<file path="src/rtl/vs1003_pkg.sv">
// Shared VS1003 SCI definitions: instruction bytes, register addresses, reader FSM encoding.
package vs1003_pkg;

  localparam logic [7:0] SCI_OP_READ  = 8'h03;
  localparam logic [7:0] SCI_OP_WRITE = 8'h02;

  typedef logic [3:0] sci_addr_t;

  localparam sci_addr_t SCI_MODE        = 4'h0;
  localparam sci_addr_t SCI_STATUS      = 4'h1;
  localparam sci_addr_t SCI_DECODE_TIME = 4'h4;
  localparam sci_addr_t SCI_HDAT0       = 4'h8;

  localparam logic [2:0] ST_IDLE      = 3'd0;
  localparam logic [2:0] ST_WAIT_GNT  = 3'd1;
  localparam logic [2:0] ST_WAIT_DREQ = 3'd2;
  localparam logic [2:0] ST_SETUP     = 3'd3;
  localparam logic [2:0] ST_SHIFT     = 3'd4;
  localparam logic [2:0] ST_HOLD      = 3'd5;
  localparam logic [2:0] ST_DONE      = 3'd6;

  // Read frame: opcode, zero nibble, address, then 16 don't-care bits sent as zero.
  function automatic logic [31:0] sci_read_frame(input logic [7:0] op, input sci_addr_t a);
    return {op, 4'h0, a, 16'h0000};
  endfunction

endpackage

</file>
<file path="src/rtl/sci_bit_sequencer.sv">
// Two-cycle-per-bit SCK generator for the 32-bit SCI frame; phase runs only while enabled.
module sci_bit_sequencer (
  input  logic       clk,
  input  logic       rst,
  input  logic       run,
  output logic       sck,
  output logic [4:0] bit_idx,
  output logic       capture
);

  logic [5:0] phase_reg;

  always_ff @(posedge clk) begin
    if (!rst) begin
      phase_reg <= '0;
    end else if (run) begin
      phase_reg <= phase_reg + 6'd1;
    end else begin
      phase_reg <= '0;
    end
  end

  // Even phase = SCK low, odd phase = SCK high; the edge ending a high phase samples SO.
  assign sck     = run & phase_reg[0];
  assign bit_idx = phase_reg[5:1];
  assign capture = sck & phase_reg[5];

endmodule

</file>
<file path="src/rtl/sci_reader.sv">
// VS1003 SCI read master: arbitrates for the pins, waits for DREQ, shifts a READ frame out
// and the 16-bit register value in on SO.
module sci_reader
  import vs1003_pkg::*;
#(
  parameter logic [7:0]  OPCODE_READ  = SCI_OP_READ,
  parameter logic [15:0] DREQ_TIMEOUT = 16'hFFFF
) (
  input  logic        clk,
  input  logic        rst,
  input  logic        req,
  input  logic [3:0]  addr,
  output logic        busy,
  output logic        done,
  output logic        err,
  output logic [15:0] rdata,
  output logic        bus_req,
  input  logic        bus_gnt,
  input  logic        DREQ,
  input  logic        SO,
  output logic        XCS,
  output logic        SCK,
  output logic        SI
);

  logic [2:0]  state_reg, state_next;
  logic [31:0] shift_reg;
  logic [15:0] cnt_reg;
  logic [15:0] rdata_reg;
  logic        err_reg;
  logic        seq_sck, seq_capture, last_bit, dreq_expired;
  logic [4:0]  seq_bit_idx;

  sci_bit_sequencer u_seq (
    .clk     (clk),
    .rst     (rst),
    .run     (state_reg == ST_SHIFT),
    .sck     (seq_sck),
    .bit_idx (seq_bit_idx),
    .capture (seq_capture)
  );

  assign last_bit     = seq_sck && (seq_bit_idx == 5'd31);
  assign dreq_expired = (cnt_reg == DREQ_TIMEOUT - 16'd1);

  always_comb begin
    state_next = state_reg;
    case (state_reg)
      ST_IDLE:      if (req) state_next = ST_WAIT_GNT;
      ST_WAIT_GNT:  if (bus_gnt) state_next = ST_WAIT_DREQ;
      ST_WAIT_DREQ: begin
        if (DREQ)              state_next = ST_SETUP;
        else if (dreq_expired) state_next = ST_DONE;
      end
      ST_SETUP:     state_next = ST_SHIFT;
      ST_SHIFT:     if (last_bit) state_next = ST_HOLD;
      ST_HOLD:      state_next = ST_DONE;
      ST_DONE:      state_next = ST_IDLE;
      default:      state_next = ST_IDLE;
    endcase
  end

  always_ff @(posedge clk) begin
    if (!rst) begin
      state_reg <= ST_IDLE;
      shift_reg <= '0;
      cnt_reg   <= '0;
      rdata_reg <= '0;
      err_reg   <= 1'b0;
    end else begin
      state_reg <= state_next;
      case (state_reg)
        ST_IDLE: begin
          if (req) begin
            shift_reg <= sci_read_frame(OPCODE_READ, addr);
            err_reg   <= 1'b0;
          end
        end
        ST_WAIT_GNT:  cnt_reg <= '0;
        ST_WAIT_DREQ: begin
          cnt_reg <= cnt_reg + 16'd1;
          if (!DREQ && dreq_expired) err_reg <= 1'b1;
        end
        // Outgoing bits leave from the top while SO samples enter at the bottom; only
        // samples from the data half are kept, so rdata ends up in shift_reg[15:0].
        ST_SHIFT: begin
          if (seq_sck) shift_reg <= {shift_reg[30:0], seq_capture & SO};
        end
        ST_DONE: begin
          if (!err_reg) rdata_reg <= shift_reg[15:0];
        end
        default: ;
      endcase
    end
  end

  assign busy    = (state_reg != ST_IDLE);
  assign done    = (state_reg == ST_DONE);
  assign err     = done & err_reg;
  assign bus_req = busy & ~done;
  assign XCS     = ~((state_reg == ST_SETUP) || (state_reg == ST_SHIFT) || (state_reg == ST_HOLD));
  assign SCK     = seq_sck;
  assign SI      = ((state_reg == ST_SETUP) || (state_reg == ST_SHIFT)) & shift_reg[31];
  assign rdata   = rdata_reg;

endmodule

</file>
<file path="config.mk">
export PLATFORM = ihp-sg13g2
export DESIGN_NAME = sci_reader
export DESIGN_NICKNAME = d
export VERILOG_FILES = /design/src/rtl/vs1003_pkg.sv /design/src/rtl/sci_bit_sequencer.sv /design/src/rtl/sci_reader.sv
export SDC_FILE = /design/constraint.sdc
export NUM_CORES = 1
export LEC_CHECK = 0
export BUFFER_PORTS_ARGS = -buffer_cell sg13g2_buf_2
export CORE_ASPECT_RATIO = 1.1
export CORE_MARGIN = 20
export CORE_UTILIZATION = 40
export DETAILED_ROUTE_END_ITERATION = 10
export GPL_ROUTABILITY_DRIVEN = 0
export GPL_TIMING_DRIVEN = 0
export SLEW_MARGIN = 30
export SYNTH_ARGS = -nofsm -noshare
export SYNTH_HDL_FRONTEND = slang
export SYNTH_HIERARCHICAL = 1
export SYNTH_SLANG_ARGS = --single-unit
</file>
<file path="constraint.sdc">
create_clock -name clk -period 1.9 [get_ports clk]
set_clock_uncertainty 0.1 [all_clocks]
set_input_delay 0.19 -clock clk [delete_from_list [all_inputs] [get_ports clk]]
set_output_delay 0.19 -clock clk [all_outputs]
set_load 0.005 [all_outputs]
</file>
==> reports/qor.yml, run 1 <==
yosys:
  postSynthAreaPerCell_sq_um: 16.4
  ys_ff_latch: 74
  ys_warn_count: 4
  synth-seq-area-share_pct: 53.9
  netlist-cell-type-count: 29
  syn-cell-area_sq_mm: 0.00673
  syn_inst: 410
power:
  clock_power_share_pct: 31.2
  p_int_mw: 2.83
  power.total_mw: 3.39
  max-vdd-ir-drop_v: 0.00991
  swShare_pct: 16.4
  p_sw_uw: 555
  pwr-share-seq_pct: 63.0
  pwr_density_cell_mw_per_mm2: 409
  p_leak_nw: 534
  combPwrFrac_pct: 5.8
placed_design:
  dp.cells: 541
  dpl.hpwl_microns: 9920
  placed_cell_area_sq_mm: 0.00773
  port_buffers: 32
final_layout:
  finalInstanceArea_sq_mm: 0.00829
  synthToLayoutAreaGrowth_pct: 23.3
  antennaDiodeCount: 0
  finalCoreUtilization_pct: 50.8
  largest_reg_flops: 32
  final_cells: 572
  fin_nets: 578
  drive_gt1_share_pct: 11.9
min_path:
  hold_start: "rst"
  hold_end: "u_seq/phase_reg[4]"
  min_path_cells: 3
  hp-class: "primary input to flip-flop"
clock_tree:
  cts_tree: "built"
  clock_latency_ns: 0.33
  clk_pin_slew_worst_paths_ns: 0.03
  clkSinkCount: 74
  htreeDepth: 4
  cts_made_buffers: 17
  cts_root_buffer: "buf_4"
  clk_path_buf_depth: 2
global_route:
  metal3_usage_pct: 9.40
  grtUsageTotal_pct: 6.29
  gr-total-overflow: 0
  busiest_layer: "Metal2"
  grt_pass1_wl_microns: 20600
  antenna_found_initial: 0
  use_metal2_pct: 16.4
  grt_use_metal4_pct: 0.157
  grt_max_degree: 17
  grt_pass1_vias: 3247
setup_path:
  critical_path_class: "flip-flop to flip-flop"
  worstRegToRegCells: 14
  regToRegSetupSlack_ns: 0.09
  critPathMaxFanout: 8
  crit_path_start_kind: "flip-flop"
  endpoint_kind: "flip-flop"
  arrival_ns: 1.91
  rr_startpoint: "state_reg[1]"
  cp_data_required_time_ns: 2.01
  reg2reg_to: "shift_reg[18]"
detailed_routing:
  wl_per_cell_microns: 22.5
  detail-route-antenna-nets: 0
  drc: 0
  first_pass_iters: 4
  route.vias.total: 3275
  avgViaCountPerCell: 5.73
  drt-total-wl_microns: 12800
  drt_iter0_markers: 197
sta:
  drv_slew: 0
  tightest_slew_ns: 0.377
  hold_viol: 0
  relSlewSlack_pct: 85.0
  finalSetupViolations: 0
  worst_hold_slack_ns: 0.0254
  period_share_pct: 95.1
  fmax_mhz: 554
  drv_fanout: 1
  rsz0062_at_grt: "no"
  fin_crit_ns: 1.81
outcome:
  status: "finished with violations"
  violations: "max-fanout violations"
floorplanning:
  rows: 35
  die_area_sq_mm: 0.0288
  die_y_microns: 176
  core_sq_mm: 0.0163
  die_w_microns: 164
  ioPinCount: 33
  initial_utilization_pct: 41.2
  tap_cells: 0
flow_run:
  cap_violations: 0
layer usage:
metal,wire [microns],part of all wire [%]
Metal2,7020,55
Metal3,5420,42
Metal4,404,3.1
Metal5,0,0
worst max-delay path, stage by stage (launching register included):
cell      delay (ns)
dfrbpq_1        0.18
buf_8           0.08
buf_2           0.11
nor2_2          0.09
nand2_2         0.09
inv_1           0.07
and2_2          0.13
buf_2           0.09
buf_4           0.12
mux2_2          0.13
nand2_2         0.09
buf_2           0.12
buf_4           0.10
nor3_1          0.12
nor3_1          0.06
final cells by class:
type                            instances  area, sq um
Tie cell                               74          537
Inverter                               13         70.8
Timing Repair Buffer                   67          593
Buffer                                 35          292
Sequential cell                        74         3630
Clock buffer                           17          392
Multi-Input combinational cell        286         2750
Fill cell                             960         8030
Clock inverter                          6         32.7
cells in the final DEF, fill, tap and decap left out, types with 17 or more instances in the layout:
cell type / netlist / routed
nor3_1: 22 / 21
nand2_1: 54 / 52
nor2_1: 18 / 17
buf_1: 31 / 56
tiehi: 2 / 74
buf_8: 2 / 18
a21oi_1: 70 / 70
dfrbpq_1: 74 / 74
nand4_1: 36 / 36
buf_2: 2 / 39
nand2b_1: 21 / 21
inv_1: 13 / 19
what timing repair did:
| item | CTS | global route |
|---|---|---|
| pin swaps | 1 | 1 |
| setup endpoints to repair | 33 | 26 |
| resized for setup | 8 | 7 |
| setup buffers | 2 | 3 |
| hold buffers | 3 | 0 |
| hold endpoints to repair | 3 | 0 |
how the worst max path moves through the flow:
stage / startpoint / endpoint
4_1_cts: state_reg[1] / shift_reg[18]
5_1_grt: state_reg[1] / shift_reg[18]
2_1_floorplan: state_reg[0] / shift_reg[18]
3_5_place_dp: state_reg[1] / shift_reg[19]
3_3_place_gp: state_reg[0] / shift_reg[19]
6_report: state_reg[1] / shift_reg[18]
cells in the mapped netlist, drive strengths merged:
| cell | count | area, sq um |
|---|---|---|
| a21o | 2 | 25.4 |
| a21oi | 70 | 635 |
| a221oi | 2 | 29.0 |
| a22oi | 2 | 21.7 |
| and2 | 4 | 36.3 |
| and3 | 9 | 114 |
| and4 | 5 | 72.6 |
| buf | 35 | 290 |
| dfrbpq | 74 | 3630 |
| inv | 13 | 70.8 |
| mux2 | 5 | 90.7 |
| nand2 | 54 | 392 |
| nand2b | 22 | 205 |
| nand3 | 10 | 90.7 |
| nand3b | 5 | 63.5 |
| nand4 | 36 | 392 |
| nor2 | 18 | 131 |
| nor2b | 2 | 18.1 |
| nor3 | 22 | 200 |
| nor4 | 2 | 32.7 |
| o21ai | 10 | 90.7 |
| or3 | 1 | 12.7 |
| tiehi | 2 | 14.5 |
| xnor2 | 3 | 43.5 |
| xor2 | 2 | 29.0 |
metrics by stage:
step                      setup WS, ns  TNS [ns]
after floorplan                  0.274         0
after detailed placement        -0.566    -13.63
after global placement          -0.201     -2.61
final                           0.0937         0
after CTS                       0.0104         0
after global routing           0.00773         0
power by group through the flow:
stage / Sequential [mW] / Clock (mW) / Combinational (mW)
after floorplan: 2.16 / 0 / 0.113
after global placement: 2.16 / 0 / 0.162
after detailed placement: 2.16 / 0 / 0.180
after CTS: 2.13 / 1.09 / 0.190
after global routing: 2.13 / 1.15 / 0.217
final: 2.14 / 1.06 / 0.198
cells by family after synthesis:
group | share of synthesized area (%)
AO/OA/AOI/OAI | 11.9
XOR/XNOR | 1.08
buffers and inverters | 5.37
flip-flops | 53.9
multiplexers | 1.35
other | 0.216
AND/OR/NAND/NOR | 26.2
(Power assumes the default switching activity.)
==> run 2, diff against run 1 <==
CELL_PAD_IN_SITES_DETAIL_PLACEMENT = 1   (was default)
CELL_PAD_IN_SITES_GLOBAL_PLACEMENT = 1   (was default)
PLACE_DENSITY_LB_ADDON = 0.1   (was default)
==> reports/qor.yml, run 2 (synthesis results as in run 1) <==
outcome:
  status: "finished with violations"
  violations: "max-fanout violations"
detailed_routing:
  detail-route-antenna-nets: 0
  wl_per_cell_microns: 24.6
  drt-total-wl_microns: 14100
  metal4_wirelength_microns: 255
  wirelength_metal2_microns: 8250
  first_pass_iters: 4
  avgViaCountPerCell: 5.68
  top_layer: "Metal4"
  drc: 0
  wl_metal3_microns: 5640
  drt_iter0_markers: 129
  route.vias.total: 3258
clock_tree:
  cts_root_buffer: "buf_4"
  clkSinkCount: 74
  cts_made_buffers: 17
  htreeDepth: 4
  clock_latency_ns: 0.33
  clk_path_buf_depth: 2
  cts_tree: "built"
  clk_pin_slew_worst_paths_ns: 0.03
global_route:
  antenna_found_initial: 0
  grt_pass1_vias: 3446
  gr-total-overflow: 0
  grt_pass1_wl_microns: 22400
  grtUsageTotal_pct: 6.95
  grt_max_degree: 17
floorplanning:
  initial_utilization_pct: 41.2
  rows: 35
  ioPinCount: 33
  core_sq_mm: 0.0163
  die_area_sq_mm: 0.0288
  tap_cells: 0
  die_y_microns: 176
  die_w_microns: 164
placed_design:
  dpl.hpwl_microns: 10900
  placed_cell_area_sq_mm: 0.00773
  port_buffers: 32
setup_path:
  rr_startpoint: "state_reg[1]"
  cp_data_required_time_ns: 2.01
  critical_path_class: "flip-flop to flip-flop"
  worstRegToRegCells: 14
  endpoint_kind: "flip-flop"
  crit_end: "shift_reg[19]"
  startpoint: "state_reg[1]"
  crit_path_start_kind: "flip-flop"
  arrival_ns: 1.90
  critPathMaxFanout: 8
  reg2reg_to: "shift_reg[19]"
  regToRegSetupSlack_ns: 0.11
final_layout:
  drive_gt1_share_pct: 12.2
  finalInstanceArea_sq_mm: 0.00831
  antennaDiodeCount: 0
  seq_area_sq_mm: 0.00363
  synthToLayoutAreaGrowth_pct: 23.6
  fin_nets: 580
  fillers: 1156
  final_cell_mix: "dfrbpq_1 (74), tiehi (74), a21oi_1 (70), buf_1 (57), nand2_1 (52)"
  multi_input_area_sq_mm: 0.00275
  largest_reg_flops: 32
sta:
  fmax_mhz: 560
  fin_crit_ns: 1.79
  tightest_slew_ns: 0.357
  drv_slew: 0
  finalSetupViolations: 0
  period_share_pct: 94.0
  relSlewSlack_pct: 85.7
  drv_fanout: 1
  hold_viol: 0
power:
  p_int_mw: 2.84
  clock_power_share_pct: 31.5
  p_sw_uw: 580
  pwr_density_cell_mw_per_mm2: 411
  p_leak_nw: 475
  combPwrFrac_pct: 6.0
  power.total_mw: 3.42
  max-vdd-ir-drop_v: 0.00827
  pwr-share-seq_pct: 62.5
  swShare_pct: 17.0
min_path:
  hp-class: "primary input to flip-flop"
flow_run:
  cap_violations: 0
==> run 2: cell count changes in the layout (fill, tap and decap cells not counted), sizes merged <==
| cell | delta |
|---|---|
| buf | +2 |
==> run 2: layout make-up <==
cell class	instances	area share, %
Clock buffer	17	4.71
Clock inverter	6	0.393
Timing Repair Buffer	69	7.31
Buffer	35	3.54
Tie cell	74	6.46
Sequential cell	74	43.6
Multi-Input combinational cell	286	33.1
Inverter	13	0.873
==> run 2: worst min-delay path by stage <==
| stage | start | endpoint | slack, ns | cells after the start |
|---|---|---|---|---|
| detailed placement | shift_reg[19] | shift_reg[19] | 0.19 | 2 |
| global placement | shift_reg[24] | shift_reg[24] | 0.18 | 2 |
| finish | rst | u_seq/phase_reg[0] | 0.02 | 3 |
| CTS | rst | u_seq/phase_reg[0] | 0.01 | 3 |
| global route | rst | u_seq/phase_reg[0] | 0.01 | 3 |
| floorplan | shift_reg[16] | shift_reg[16] | 0.17 | 2 |
==> run 2: power groups by stage <==
stage               Combinational (mW)  Sequential, mW  Clock, mW
CTS                              0.198            2.13       1.11
floorplan                        0.113            2.16          0
finish                           0.206            2.14       1.08
detailed placement               0.187            2.16          0
global route                     0.230            2.13       1.17
global placement                 0.168            2.16          0
==> run 2: metrics by stage <==
step / TNS (ns) / setup slack (ns) / hold WS, ns / std cells / utilization [%]
after floorplan: 0 / 0.274 / 0.169 / 482 / -
after global placement: -4.49 / -0.283 / 0.180 / 514 / 46.2
after detailed placement: -16.37 / -0.673 / 0.187 / 541 / 47.4
after CTS: 0 / 0.00980 / 0.00959 / 569 / 50.6
after global routing: -0.0267 / -0.0112 / 0.0116 / 574 / 50.9
final: 0 / 0.113 / 0.0226 / 574 / 50.9
==> run 2: repair_timing <==
item                                   CTS  global route
hold buffers                             3             0
setup buffers                            2             5
endpoints found under the hold margin    3             0
pin swaps                                1             1
resized for setup                       10             7
setup endpoints to repair               33            26
==> run 2: worst max-delay path: stages, from the launching register on <==
cell      delay, ns
dfrbpq_1       0.18
buf_8          0.08
buf_2          0.11
nor2_2         0.08
nand2_2        0.09
inv_2          0.05
and2_1         0.11
buf_2          0.11
buf_4          0.13
mux2_2         0.13
nand2_2        0.10
buf_2          0.12
buf_4          0.10
nor3_2         0.12
nor3_1         0.05
==> run 2: per-layer routing <==
| metal | global-route usage (%) | up-vias |
|---|---|---|
| Metal1 | - | 1758 |
| Metal2 | 18.7 | 1474 |
| Metal3 | 9.95 | 26 |
| Metal4 | 0.126 | 0 |
| Metal5 | 0 | - |
==> run 3, diff against run 2 <==
SYNTH_HIERARCHICAL = default   (was 1)
==> reports/qor.yml, run 3 <==
setup_path:
  worst_path_largest_cell_delay_ns: 0.22
  cp_common_cell: "buf_1"
  cpLargestDelayFamily: "buffers and inverters"
  cp.buffers_inverters: 5
  crit_path_start_kind: "flip-flop"
  crit_chain: "buf_4 -> buf_1 -> buf_1 -> buf_1 -> nor3_1 -> nor2_1 -> buf_2"
  cp_slowest_cell: "nor3_1"
  arrival_ns: 1.40
  endpoint_kind: "output pin"
  critical_path_class: "flip-flop to output pin"
  critPathMaxFanout: 8
  cp_data_required_time_ns: 1.61
yosys:
  synth-seq-area-share_pct: 53.2
  synth_top_area_share_pct: 53.2
  ys_warn_count: 1
  postSynthAreaPerCell_sq_um: 16.2
  syn-cell-area_sq_mm: 0.00681
  syn_inst: 420
  synthFlopType: "dfrbpq_1"
  synth.most_common_cell: "dfrbpq_1"
  synth_commonest_cells: "dfrbpq_1 (74), a21oi_1 (71), nand2_1 (56), nand4_1 (40), nand3_1 (20)"
  synth_area_leaders: "dfrbpq_1 (53%), a21oi_1 (9.5%), nand4_1 (6.4%)"
  ys_ff_latch: 74
  yosysTopAreaCell: "dfrbpq_1"
  netlist-cell-type-count: 30
detailed_routing:
  drt_iter0_markers: 150
  drt-total-wl_microns: 14200
  drc: 0
  route.vias.total: 3316
  detail-route-antenna-nets: 0
  wirelength_metal2_microns: 7910
  avgViaCountPerCell: 5.71
  metal4_wirelength_microns: 180
  wl_per_cell_microns: 24.4
  wl_metal3_microns: 6070
  first_pass_iters: 4
clock_tree:
  cts_tree: "built"
  clkSinkCount: 74
  clk_pin_slew_worst_paths_ns: 0.03
  post-cts-setup-buffers: 0
  cts_root_buffer: "buf_4"
  htreeDepth: 4
  cts_made_buffers: 17
  clk_path_buf_depth: 2
  clock_latency_ns: 0.34
final_layout:
  drive_gt1_share_pct: 12.7
  largest_reg_flops: 32
  antennaDiodeCount: 0
  final_cell_mix: "dfrbpq_1 (74), tiehi (74), a21oi_1 (71), nand2_1 (56), buf_1 (49)"
  synthToLayoutAreaGrowth_pct: 22.2
  finalInstanceArea_sq_mm: 0.00832
  fin_nets: 587
sta:
  fin_crit_ns: 1.69
  hold_viol: 0
  setup_ws_ns: 0.206
  drv_slew: 0
  tightest_slew_ns: 0.238
  worst_hold_slack_ns: 0.0167
  finalSetupViolations: 0
  drv_fanout: 1
  rsz0062_at_grt: "no"
  relSlewSlack_pct: 90.5
  tns_ns: 0
  period_share_pct: 89.2
  fmax_mhz: 590
floorplanning:
  die_y_microns: 177
  initial_utilization_pct: 41.6
  core_sq_mm: 0.0164
  ioPinCount: 33
  tap_cells: 0
  rows: 35
  die_area_sq_mm: 0.0291
  die_w_microns: 164
global_route:
  antenna_found_initial: 0
  grtUsageTotal_pct: 6.98
  grt_max_degree: 17
  gr-total-overflow: 0
  grt_pass1_vias: 3572
  grt_pass1_wl_microns: 22900
power:
  swShare_pct: 18.0
  p_int_mw: 2.87
  clock_power_share_pct: 30.7
  pwr_density_cell_mw_per_mm2: 420
  p_leak_nw: 483
  power.total_mw: 3.50
  combPwrFrac_pct: 8.0
  pwr-share-seq_pct: 61.4
  max-vdd-ir-drop_v: 0.00540
  p_sw_uw: 629
min_path:
  hp-class: "primary input to flip-flop"
placed_design:
  placed_cell_area_sq_mm: 0.00785
  place_ws_ns: 0.310
  dpl.hpwl_microns: 11000
  port_buffers: 31
outcome:
  violations: "max-fanout violations"
  status: "finished with violations"
flow_run:
  cap_violations: 0
run 3: area by class of cell:
| class | instances | area (sq um) |
|---|---|---|
| clock inverter | 6 | 32.7 |
| timing repair buffer | 65 | 555 |
| multi-input combinational | 292 | 2740 |
| buffer | 36 | 348 |
| sequential | 74 | 3630 |
| tie | 74 | 537 |
| fill | 1162 | 8060 |
| inverter | 17 | 92.5 |
| clock buffer | 17 | 392 |
run 3: what timing repair did:
item	4_1_cts	5_1_grt
hold buffers	3	0
resized for setup	0	0
endpoints found under the hold margin	3	0
run 3: worst reg2reg max path, delay by kind of cell (launching register included):
kind	cells	stage delay [ns]
compound gates	1	0.07
buf+inv	4	0.61
simple gates	3	0.47
flops	1	0.18
run 3: final timing paths:
kind / startpoint / end / slack, ns / cells after the start
worst max-delay path: state_reg[0] / bus_req / 0.21 / 7
worst min-delay path: rst / cnt_reg[9] / 0.02 / 3
worst max register to register: state_reg[1] / rdata[2] / 0.34 / 8
worst min register to register: shift_reg[18] / shift_reg[18] / 0.19 / 2
run 3: stage by stage:
stage | cells | utilization (%)
after global routing | 581 | 50.8
after floorplan | 493 | -
after CTS | 581 | 50.8
after detailed placement | 555 | 47.9
after global placement | 524 | 46.5
final | 581 | 50.8
run 3: cell families (layout without fill, tap and decap cells):
group / Yosys count / count (layout) / synth area share [%]
buffers and inverters: 53 / 141 / 6.47
other: 1 / 74 / 0.107
AND/OR/NAND/NOR: 200 / 200 / 26.8
flip-flops: 74 / 74 / 53.2
multiplexers: 2 / 2 / 0.533
AO/OA/AOI/OAI: 83 / 83 / 11.4
XOR/XNOR: 7 / 7 / 1.49
run 3: per-layer routing:
| metal | part of all wire (%) | global-route usage [%] | vias up |
|---|---|---|---|
| Metal5 | 0.028 | 0 | - |
| Metal4 | 1.3 | 0 | 2 |
| Metal3 | 43 | 10.9 | 38 |
| Metal2 | 56 | 17.7 | 1508 |
| Metal1 | - | - | 1768 |
run 3: power groups by stage:
| stage | logic [mW] | registers (mW) | clock network [mW] |
|---|---|---|---|
| finish | 0.278 | 2.15 | 1.07 |
| global placement | 0.243 | 2.17 | 0 |
| detailed placement | 0.274 | 2.17 | 0 |
| global route | 0.316 | 2.14 | 1.17 |
| CTS | 0.279 | 2.14 | 1.10 |
| floorplan | 0.170 | 2.16 | 0 |
